## src/rtl/controle_varredura_pkg.sv

```systemverilog
// Shared constants for the multiplexed 7-segment display: digit indices,
// scan FSM state codes and the default position mask.
package pkg_display;

  localparam logic [1:0] DIG_UNID = 2'b00;
  localparam logic [1:0] DIG_APAG = 2'b01;
  localparam logic [1:0] DIG_DEZ  = 2'b10;
  localparam logic [1:0] DIG_EST  = 2'b11;

  localparam logic [1:0] APAGADO   = 2'd0;
  localparam logic [1:0] ATIVO     = 2'd1;
  localparam logic [1:0] DESLIGADO = 2'd2;

  localparam logic [3:0] MASC_PADRAO = 4'b0010;
  localparam logic [3:0] DIG_TODOS_OFF = 4'b1111;

  // Active-low enable pattern with only position idx lit.
  function automatic logic [3:0] digito_ativo(input logic [1:0] idx);
    return ~(4'b0001 << idx);
  endfunction

endpackage

```

## src/rtl/controle_varredura_prox_digito.sv

```systemverilog
// Combinational finder for the next unmasked display position, scanning
// circularly upward from the position after the current one.
module prox_digito
  import pkg_display::*;
(
  input  logic [1:0] atual,
  input  logic [3:0] mascara,
  output logic [1:0] proximo,
  output logic       valido
);

  logic [1:0] cand [1:4];
  logic [3:0] livre;

  // Candidate 4 wraps back onto the current position itself.
  for (genvar gi = 1; gi <= 4; gi++) begin : g_cand
    assign cand[gi]     = atual + 2'(gi);
    assign livre[gi-1]  = ~mascara[cand[gi]];
  end

  always_comb begin
    valido = |livre;
    if (livre[0]) begin
      proximo = cand[1];
    end else if (livre[1]) begin
      proximo = cand[2];
    end else if (livre[2]) begin
      proximo = cand[3];
    end else begin
      proximo = cand[4];
    end
  end

endmodule

```

## src/rtl/controle_varredura.sv

```systemverilog
// Scan controller for the 4-position multiplexed display: sequences the
// digit mux index and the active-low digit enables with a dead-time gap.
module controle_varredura
  import pkg_display::*;
#(
  parameter int DIV   = 50000,
  parameter int BLANK = 64,
  parameter int CW    = 16
) (
  input  logic       clock,
  input  logic       reset,
  input  logic       habilita,
  input  logic [3:0] mascara,
  output logic [1:0] seletor,
  output logic [3:0] digitos,
  output logic       tick_digito
);

  localparam logic [CW-1:0] FIM_ATIVO   = CW'(DIV - 1);
  localparam logic [CW-1:0] FIM_APAGADO = CW'(BLANK - 1);

  logic [1:0]    estado_q, estado_d;
  logic [CW-1:0] cnt_q, cnt_d;
  logic [1:0]    sel_q, sel_d;
  logic [3:0]    dig_q, dig_d;
  logic          tick_q, tick_d;
  logic [1:0]    prox;
  logic          prox_valido;
  logic          avanca;
  logic          desliga;

  prox_digito u_prox (
    .atual   (sel_q),
    .mascara (mascara),
    .proximo (prox),
    .valido  (prox_valido)
  );

  assign desliga = ~habilita | (&mascara);

  always_comb begin
    estado_d = estado_q;
    cnt_d    = cnt_q;
    sel_d    = sel_q;
    avanca   = 1'b0;
    if (desliga) begin
      estado_d = DESLIGADO;
      cnt_d    = '0;
      if (&mascara) begin
        sel_d = DIG_UNID;
      end
    end else begin
      case (estado_q)
        DESLIGADO: begin
          estado_d = APAGADO;
          cnt_d    = '0;
          // A held position that got masked while off is skipped right away.
          if (mascara[sel_q] && prox_valido) begin
            sel_d = prox;
          end
        end
        ATIVO: begin
          if (mascara[sel_q] || (cnt_q == FIM_ATIVO)) begin
            estado_d = APAGADO;
            cnt_d    = '0;
            avanca   = 1'b1;
            if (prox_valido) begin
              sel_d = prox;
            end
          end else begin
            cnt_d = cnt_q + CW'(1);
          end
        end
        APAGADO: begin
          if (cnt_q == FIM_APAGADO) begin
            estado_d = ATIVO;
            cnt_d    = '0;
          end else begin
            cnt_d = cnt_q + CW'(1);
          end
        end
        default: begin
          estado_d = APAGADO;
          cnt_d    = '0;
        end
      endcase
    end
  end

  // Outputs are registered, so they are derived from the next state; this
  // keeps seletor changes confined to edges where every digit goes dark.
  always_comb begin
    tick_d = avanca | (sel_d != sel_q);
    dig_d  = (estado_d == ATIVO) ? digito_ativo(sel_d) : DIG_TODOS_OFF;
  end

  always_ff @(posedge clock or negedge reset) begin
    if (!reset) begin
      estado_q <= APAGADO;
      cnt_q    <= '0;
      sel_q    <= DIG_UNID;
      dig_q    <= DIG_TODOS_OFF;
      tick_q   <= 1'b0;
    end else begin
      estado_q <= estado_d;
      cnt_q    <= cnt_d;
      sel_q    <= sel_d;
      dig_q    <= dig_d;
      tick_q   <= tick_d;
    end
  end

  assign seletor     = sel_q;
  assign digitos     = dig_q;
  assign tick_digito = tick_q;

endmodule

```

## config.mk

```make
export PLATFORM = ihp-sg13g2
export DESIGN_NAME = controle_varredura
export DESIGN_NICKNAME = d
export VERILOG_FILES = /design/src/rtl/controle_varredura_pkg.sv /design/src/rtl/controle_varredura_prox_digito.sv /design/src/rtl/controle_varredura.sv
export SDC_FILE = /design/constraint.sdc
export NUM_CORES = 1
export LEC_CHECK = 0
export ABC_AREA = 1
export BUFFER_PORTS_ARGS = -buffer_cell sg13g2_buf_2
export CORE_ASPECT_RATIO = 0.9
export CORE_MARGIN = 24
export CORE_UTILIZATION = 59
export CTS_CLUSTER_DIAMETER = 100
export CTS_CLUSTER_SIZE = 7
export DETAILED_ROUTE_END_ITERATION = 12
export MAX_ROUTING_LAYER = Metal4
export PLACE_DENSITY_LB_ADDON = 0.25
export SLEW_MARGIN = 5
export SYNTH_ARGS = -nofsm -noshare
export SYNTH_HDL_FRONTEND = slang
export SYNTH_SLANG_ARGS = --single-unit
```

## constraint.sdc

```tcl
create_clock -name clock -period 3.3 [get_ports clock]
set_clock_uncertainty 0.1 [all_clocks]
set_input_delay 0.33 -clock clock [delete_from_list [all_inputs] [get_ports clock]]
set_output_delay 0.33 -clock clock [all_outputs]
set_load 0.02 [all_outputs]
```

==> summary.md, run 1 <==
| Metric | Value |
|---|---|
| Rel. slew slack | `approximately nine tenths` |
| Min-Delay Path Class | `reg2reg` |
| Nets | `between 200 and 250` |
| Setup TNS | `0 ns` |
| GP Congestion | `0.5608` |
| Post-DP HPWL | `3403 µm` |
| CP Launch Point | `seletor[0]` |
| Setup Crit Path Kind | `reg2reg` |
| Postcts setup bufs | `0` |
| Final Max Slew Viols | `0` |
| Pleak | `81.45 nW` |
| Fmax | `555.5 MHz` |
| Worst R2R Setup Slack | `1.50 ns` |
| Area Overhead vs Synth | `7.992%` |
| Reg-to-reg endpoint | `cnt_q[2]` |
| Largest net degree at the start of global routing | `9` |
| Period minus WS final | `1.800 ns` |
| Worst EP arrival | `1.77 ns` |
| Root Driver | `buf_2` |
| Ys Warns | `1` |
| Synth area leaders | `dfrbpq_1 48%, nand2_1 9.9%, nor2_1 9.9%` |
| Hold path startpoint | `cnt_q[0]` |
| Worst slack at placement | `between 1.5 and 2 ns` |
| Routed Antenna Nets | `0` |
| Clk buf depth | `2` |
| Post-synth top area share | `47.74%` |
| Final setup margin | `1.500 ns` |
| Final worst path period share | `between 50% and 60%` |
| Drt total wl | `4208 µm` |
| Setup crit end kind | `flip-flop` |
| Most frequent cells after synthesis | `35 x nand2_1, 35 x nor2_1, 29 x inv_1` |
| Syn Nets | `198` |
| Mapped cell area | `2566 µm²` |
| Startpoint types | `flip-flop` |
| Buffers on Ports | `13` |
| Chip height | `110.6 µm` |
| Yosys reg bits | `25` |
| Hold Path Sink | `cnt_q[0]` |
| # DRC | `0` |
| Via density | `roughly 6` |
| I/O Pins | `14` |
| Yosys cell types | `22` |
| Final hold vios | `0` |
| Global-route wire length before repair | `7056 µm` |
| RSZ-0062 raised after global routing | `no` |
| Clk slew on worst S/H paths | `roughly 0.08 ns` |
| Avg WL per Cell | `approximately 20 µm` |
| P per Cell Area | `273.8 nW/µm²` |
| Total grt overflow | `0` |
| Synth Area per Inst | `roughly 13 µm²` |
| Core Rows | `15` |
| Crit Path Max Fanout | `8` |
| Critical Path RT | `3.27 ns` |
| Pre-antenna DRT Iters | `4` |
| Initial antenna violation count | `0` |
| Max-fanout violation count | `0` |
| Resize count post-CTS | `0` |
| Status | `completed` |
| GRT Total Usage | `6.623%` |
| Worst-Margin Slew | `0.2258 ns` |
| Vias in the first global route | `1255` |
| Fillers | `199` |
| Post-layout util | `70.69%` |
| Worst VDD drop | `3.107 mV` |
| Clk sinks | `25` |
| Worst Reg2Reg Path Length in Cells | `11` |
| CORE AREA | `roughly 4000 µm²` |
| Die area | `~13000 µm²` |
| Final Power | `0.7585 mW` |
| # Taps | `0` |
| H-tree levels | `2` |
| Depth of the worst hold-timing path | `1` |
| Worst-Skew Late Latency | `0.21 ns` |
| Sequential element share of the synthesized area | `47.74%` |
| Cts hold-fix bufs | `0` |
| Share of cells above drive strength 1 | `12.04%` |
| Detailed Route Iter0 Violations | `between 100 and 150` |
| N_diodes | `0` |
| Initial core utilization | `65.46%` |
| RR Startpoint | `seletor[0]` |
| Max Cap Violations | `0` |
| CTS tree | `built` |
| TritonCTS buffer count | `5` |
| Die W | `117.5 µm` |
| Top FF cell, synth | `dfrbpq_1` |
| Mapped Cells | `191` |
| Total number of vias | `1296` |
| Synth area leader | `dfrbpq_1` |
| Final setup viols | `0` |
[sequential cells by signal (all words and copies together), names as in the netlist]
name	flops
cnt_q	16
digitos	4
estado_q	2
seletor	2
tick_digito	1
[metal layers]
metal	wire length (µm)	track usage (%)
Metal5	0	-
Metal4	260	0.3940
Metal3	1652	6.864
Metal2	2294	12.54
[worst max path at each step]
stage | slack, ns | to | depth (start not counted)
global route | 1.35 | cnt_q[8] | 11
floorplan | 1.86 | cnt_q[15] | 9
finish | 1.50 | cnt_q[2] | 11
CTS | 1.54 | cnt_q[2] | 11
detailed placement | 1.59 | cnt_q[9] | 11
global placement | 1.66 | cnt_q[3] | 12
[power by group]
group | internal, mW | switching [mW]
combinational | 0.0819 | 0.140
clock | 0.0332 | 0.0629
sequential | 0.429 | 0.0114
[cells by family (layout without fill, tap and decap cells)]
family / Yosys count / in the layout / synth area share (%)
AOI/OAI and AO/OA: 14 / 14 / 5.163
xor gates and xnor gates: 2 / 2 / 1.132
buffers and inverters: 34 / 59 / 8.133
DFF: 25 / 25 / 47.74
and+or+nand+nor: 116 / 116 / 37.84
[worst max-delay path: stages, from the launching register on]
cell and delay, ns:
dfrbpq_1 0.26, buf_1 0.18, nand2_1 0.08, o21ai_1 0.07
nand2_1 0.08, o21ai_1 0.11, nand2_1 0.16, nand2_1 0.06
nand3_1 0.10, buf_1 0.17, buf_1 0.17, nor3_1 0.11
[layout make-up]
type / count / area (µm²) / share of cell area, %
clock inverters: 3 / 16.33 / 0.5894
clock buffers: 5 / 45.36 / 1.637
multi-input cells: 132 / 1132 / 40.86
repair buffers: 21 / 176.0 / 6.352
inverters: 30 / 176.0 / 6.352
flip-flops and latches: 25 / 1225 / 44.20
[cells in the final DEF (no fill, tap or decap)]
cell      instances
nand2_1          35
nor2_1           35
inv_1            32
dfrbpq_1         25
buf_2            18
nor3_1           14
nand3_1          10
buf_1             8
o21ai_1           7
a21oi_1           6
nand2b_1          5
nand2_2           3
nor3_2            3
nand4_1           3
and2_1            3
xnor2_1           2
nand3b_1          2
inv_8             1
nor4_1            1
nor2b_1           1
a221oi_1          1
nor2b_2           1
[per-stage QoR]
stage	hold WS (ns)	cell area (µm²)	instances
after floorplan	0.1579	2566	191
after global placement	0.1680	2709	208
after detailed placement	0.1777	2709	208
after CTS	0.1954	2771	216
after global routing	0.2033	2771	216
final	0.1920	2771	216
Note: power is estimated with default switching activity, not from simulation.
==> run 2: changes to the inputs <==
- CORE_UTILIZATION: 59 -> 53
- clock period: 3.3 -> 1.6 ns (I/O delays scaled with it)
==> run 2 against run 1 <==
  * Routed wire length rose by 4.7%
  * Worst hold slack got worse by 0.089 ns
  * Global-route usage fell by 0.26 points
  * Final cell count rose by 8.8%
  * Die area rose by 6.5%
  * Critical path depth fell by 2
==> summary.md, run 2 (same netlist as run 1, synthesis figures left out) <==
| Metric | Value |
|---|---|
| Status | `completed` |
| Core Rows | `16` |
| Fraction of power spent switching nets | `27.73%` |
| Worst-Margin Slew | `between 0.2 and 0.25 ns` |
| Worst EP arrival | `around 1.5 ns` |
| RSZ-0062 raised after global routing | `yes` |
| Area occupied by multi-input gates | `1176 µm²` |
| Startpoint types | `flip-flop` |
| Max reg flops | `16` |
| Worst R2R Setup Slack | `0.06 ns` |
| Initial antenna violation count | `0` |
| CORE AREA | `4413 µm²` |
| Setup crit end kind | `flip-flop` |
| Setup TNS | `0 ns` |
| Period minus WS final | `1.540 ns` |
| Crit Path Max Fanout | `4` |
| H-tree levels | `2` |
| Post-DP HPWL | `between 3000 and 4000 µm` |
| Vias in the first global route | `1245` |
| Final worst path period share | `a little over nine tenths` |
| Clk pwr share | `14.4%` |
| Fmax | `649.2 MHz` |
| Area Overhead vs Synth | `17.33%` |
| Avg WL per Cell | `18.75 µm` |
| # Taps | `0` |
| Clk slew on worst S/H paths | `about 0.04 ns` |
| CTS tree | `built` |
| Commonest non-fill, non-tap cells in the layout | `33 x nor2_1, 32 x inv_1, 30 x nand2_1` |
| Clk buf depth | `2` |
| Fillers | `225` |
| Rel. slew slack | `90.84%` |
| Most common cell after layout, fill and taps aside | `nor2_1` |
| Worst-Skew Late Latency | `0.19 ns` |
| FF+latch area | `1232 µm²` |
| P per Cell Area | `570.2 nW/µm²` |
| Global-route wire length before repair | `7048 µm` |
| Setup Crit Path Kind | `reg2reg` |
| Via density | `approximately 5.6` |
| Min-Delay Path Class | `in2async` |
| Combinational power share | `32.0%` |
| Top reg by flops | `cnt_q` |
| Drt total wl | `roughly 4400 µm` |
| Die W | `121.3 µm` |
| Total number of vias | `between 1000 and 1500` |
| Root Driver | `buf_4` |
| Die area | `13830 µm²` |
| Max Cap Violations | `0` |
| Chip height | `114.0 µm` |
| Critical Path RT | `about 1.6 ns` |
| GP Congestion | `0.5848` |
| Max-fanout violation count | `0` |
| Switching pwr | `about 0.48 mW` |
| Total grt overflow | `0` |
| P_int | `roughly 1.2 mW` |
| Pre-antenna DRT Iters | `4` |
| Routed Antenna Nets | `0` |
| Initial core utilization | `58.14%` |
| Final setup viols | `0` |
| Nets | `241` |
| # DRC | `0` |
| Final Power | `approximately 1.7 mW` |
| Clk sinks | `25` |
| Share of cells above drive strength 1 | `18.72%` |
| Final Max Slew Viols | `0` |
| Worst VDD drop | `around 9.8 mV` |
| Reg power frac | `53.6%` |
| Buffers on Ports | `13` |
| Detailed Route Iter0 Violations | `49` |
| I/O Pins | `14` |
| GRT Total Usage | `6.359%` |
| Largest net degree at the start of global routing | `9` |
| TritonCTS buffer count | `5` |
| Final hold vios | `0` |
| Pleak | `101.4 nW` |
| N_diodes | `0` |
run 2: per-stage QoR:
stage | area (µm²) | cells | setup WS [ns] | hold WS (ns) | util [%]
2_1_floorplan | 2566 | 191 | 0.1607 | 0.1570 | -
3_3_place_gp | 2740 | 212 | 0.04736 | 0.1714 | 62.09
3_5_place_dp | 2740 | 212 | -0.01954 | 0.1800 | 62.09
4_1_cts | 2830 | 220 | 0.03343 | 0.09874 | 64.14
5_1_grt | 3010 | 235 | -0.03951 | 0.09794 | 68.22
6_report | 3010 | 235 | 0.05956 | 0.1029 | 68.22
run 2: area by class of cell:
type,instances,share of cell area (%)
flip-flops and latches,25,40.93
clock inverters,3,0.5425
inverters,30,5.847
clock buffers,5,2.411
multi-input cells,132,39.06
repair buffers,40,11.21
run 2: repair_timing:
| item | CTS | global route |
|---|---|---|
| setup buffers | 0 | 15 |
| setup endpoints to repair | 6 | 22 |
| gates resized for setup | 1 | 18 |
| hold endpoints to repair | 0 | 0 |
| hold buffers | 0 | 0 |
| pin swaps | 0 | 9 |
run 2: power groups by stage:
stage          logic (mW)  clock network [mW]  registers [mW]
2_1_floorplan       0.336                   0           0.933
3_3_place_gp        0.430                   0           0.929
3_5_place_dp        0.450                   0           0.931
4_1_cts             0.451               0.255           0.923
5_1_grt             0.612               0.275           0.924
6_report            0.549               0.247           0.920
run 2: critical path, stage by stage, from the launching register on:
cell and delay, ns:
dfrbpq_2 0.20, nand2_2 0.06, nor3_2 0.15, nand4_1 0.18, nor3_2 0.13, nand4_1 0.20, nor3_2 0.20, nand2_2 0.09
nand2_2 0.03, nor2b_2 0.09
run 2: layer usage:
metal,vias up,routed length [µm],global-route usage [%]
Metal1,709,-,-
Metal2,573,2297,11.49
Metal3,34,1889,7.298
Metal4,0,220,0
Metal5,-,0,-
run 2: final timing paths:
check | startpoint | endpoint | cells past startpoint
setup / recovery | cnt_q[0] | cnt_q[15] | 9
hold / removal | reset | cnt_q[12] | 1
setup reg to reg | cnt_q[0] | cnt_q[15] | 9
hold reg to reg | cnt_q[0] | cnt_q[0] | 1
max in group asynchronous | reset | cnt_q[5] | 2
min in group clock | habilita | estado_q[1] | 4
==> run 3: changes to the inputs <==
- MAX_ROUTING_LAYER: Metal4 -> unset
==> run 3 against run 2 <==
  * Via count is 0.84% higher
  * Setup slack worse by 0.0027 ns
  * Final cell count stayed put
  * Register-to-register slack hardly changed
  * Design area stayed put
  * Routed wire length is 0.23% lower
  * Global-route usage is 1.8 points lower
  * Sequential share of layout area stayed put
  * Critical path depth stayed put
  * Critical path type unchanged
  * Largest cell class unchanged
==> summary.md, run 3 (same netlist as run 1, synthesis figures left out) <==
| Metric | Value |
|---|---|
| Dpl cells | `212` |
| Most common cell after layout, fill and taps aside | `nor2_1` |
| Combinational power share | `roughly a third` |
| Avg WL per Cell | `18.71 µm` |
| Min-Delay Path Class | `in2async` |
| Total grt overflow | `0` |
| N_diodes | `0` |
| Area occupied by multi-input gates | `about 1200 µm²` |
| Pre-antenna DRT Iters | `4` |
| # DRC | `0` |
| Cts hold-fix bufs | `0` |
| Commonest non-fill, non-tap cells in the layout | `33 x nor2_1, 32 x inv_1, 30 x nand2_1` |
| RSZ-0062 raised after global routing | `yes` |
| P per Cell Area | `569.9 nW/µm²` |
| CORE AREA | `between 4000 and 5000 µm²` |
| Buffers on Ports | `13` |
| Area Overhead vs Synth | `17.33%` |
| Post-Place Cell Area | `between 2000 and 3000 µm²` |
| Routed Antenna Nets | `0` |
| Vias in the first global route | `1242` |
| Setup crit end kind | `flip-flop` |
| GRT Total Usage | `4.572%` |
| Worst EP arrival | `1.52 ns` |
| Setup Crit Path Kind | `reg2reg` |
| Worst-Margin Slew | `between 0.2 and 0.25 ns` |
| Pleak | `between 100 and 150 nW` |
| Chip height | `approximately 110 µm` |
| Rel. slew slack | `90.77%` |
| Clk buf depth | `2` |
| Clk sinks | `25` |
| Die area | `13830 µm²` |
| Startpoint types | `flip-flop` |
| Switching pwr | `~0.48 mW` |
| Final Power | `1.716 mW` |
| Post-DP HPWL | `3436 µm` |
| Detailed Route Iter0 Violations | `40` |
| Max Cap Violations | `0` |
| Drt total wl | `4396 µm` |
| I/O Pins | `14` |
| Initial core utilization | `58.14%` |
| Status | `completed` |
| Final hold vios | `0` |
| Crit Path Max Fanout | `4` |
| Max-fanout violation count | `0` |
| Period minus WS final | `1.543 ns` |
| Fraction of power spent switching nets | `27.70%` |
| Total number of vias | `1327` |
| Worst-Skew Late Latency | `between 0.15 and 0.2 ns` |
| Final Max Slew Viols | `0` |
| Root Driver | `buf_4` |
| Final worst path period share | `96.45%` |
| Initial antenna violation count | `0` |
| Die W | `121.3 µm` |
| CTS tree | `built` |
| Final setup viols | `0` |
| Max reg flops | `16` |
| Post-layout instance area | `about 3000 µm²` |
| Via density | `~5.6` |
| Nets | `~240` |
| Clk pwr share | `14.4%` |
| P_int | `1.240 mW` |
| Largest net degree at the start of global routing | `9` |
| Share of cells above drive strength 1 | `18.72%` |
| Clk slew on worst S/H paths | `0.04 ns` |
| Fillers | `225` |
| Reg power frac | `53.6%` |
| # Taps | `0` |
| Post-layout util | `between 60 and 70%` |
| FF+latch area | `1232 µm²` |
| Core Rows | `16` |
| Fin cells | `about 240` |
| Hold WS | `slightly above 0.1 ns` |
| Top reg by flops | `cnt_q` |
| Global-route wire length before repair | `7048 µm` |
| TritonCTS buffer count | `5` |
| Critical Path RT | `1.58 ns` |
| Fmax | `648.0 MHz` |
| Worst VDD drop | `9.862 mV` |
| GP Congestion | `between 0.4 and 0.5` |
| H-tree levels | `2` |
## run 3: cell counts in the layout (fill, tap and decap cells not counted)
Identical to the previous run, type by type.
## run 3: area by class of cell
class / instances / share of cell area (%)
Multi-Input combinational cell: 132 / 39.06
Inverter: 30 / 5.847
Clock buffer: 5 / 2.411
Timing Repair Buffer: 40 / 11.21
Clock inverter: 3 / 0.5425
Sequential cell: 25 / 40.93
## run 3: power by group through the flow
stage / sequential (mW) / combinational, mW / clock [mW]
after CTS: 0.923 / 0.451 / 0.255
after global placement: 0.929 / 0.430 / 0
after global routing: 0.924 / 0.612 / 0.275
after detailed placement: 0.931 / 0.450 / 0
final: 0.920 / 0.548 / 0.247
after floorplan: 0.933 / 0.336 / 0
## run 3: worst max-delay path, stage by stage, from the launching register on
cell      delay, ns
dfrbpq_2       0.20
nand2_2        0.06
nor3_2         0.15
nand4_1        0.18
nor3_2         0.13
nand4_1        0.20
nor3_2         0.19
nand2_2        0.09
nand2_2        0.03
nor2b_2        0.09
## run 3: path summary, 6_finish.rpt
| kind | startpoint | endpoint | slack, ns | depth (start not counted) |
|---|---|---|---|---|
| setup / recovery | cnt_q[0] | cnt_q[15] | 0.06 | 9 |
| hold / removal | reset | cnt_q[12] | 0.10 | 1 |
| setup reg to reg | cnt_q[0] | cnt_q[15] | 0.06 | 9 |
| hold reg to reg | cnt_q[0] | cnt_q[0] | 0.17 | 1 |
| max in group asynchronous | reset | cnt_q[2] | 1.00 | 2 |
| min in group clock | habilita | estado_q[1] | 0.17 | 4 |
## run 3: through the flow
stage / worst slack (ns) / setup TNS, ns
2_1_floorplan: 0.1607 / 0
3_3_place_gp: 0.04736 / 0
3_5_place_dp: -0.01954 / -0.02111
4_1_cts: 0.03343 / 0
5_1_grt: -0.03951 / -0.1455
6_report: 0.05681 / 0
## run 3: routing by layer
layer	vias to the layer above	wire length, µm	global-route usage [%]	part of all wire (%)
Metal1	708	-	-	-
Metal4	0	161	0	3.7
Metal3	38	1876	7.271	43
Metal2	581	2358	11.52	54
Metal5	-	0	0	0
## run 3: repair_timing
action	4_1_cts	5_1_grt
pin swaps	0	9
endpoints found under the setup margin	6	22
resized for setup	1	18
setup buffers	0	15
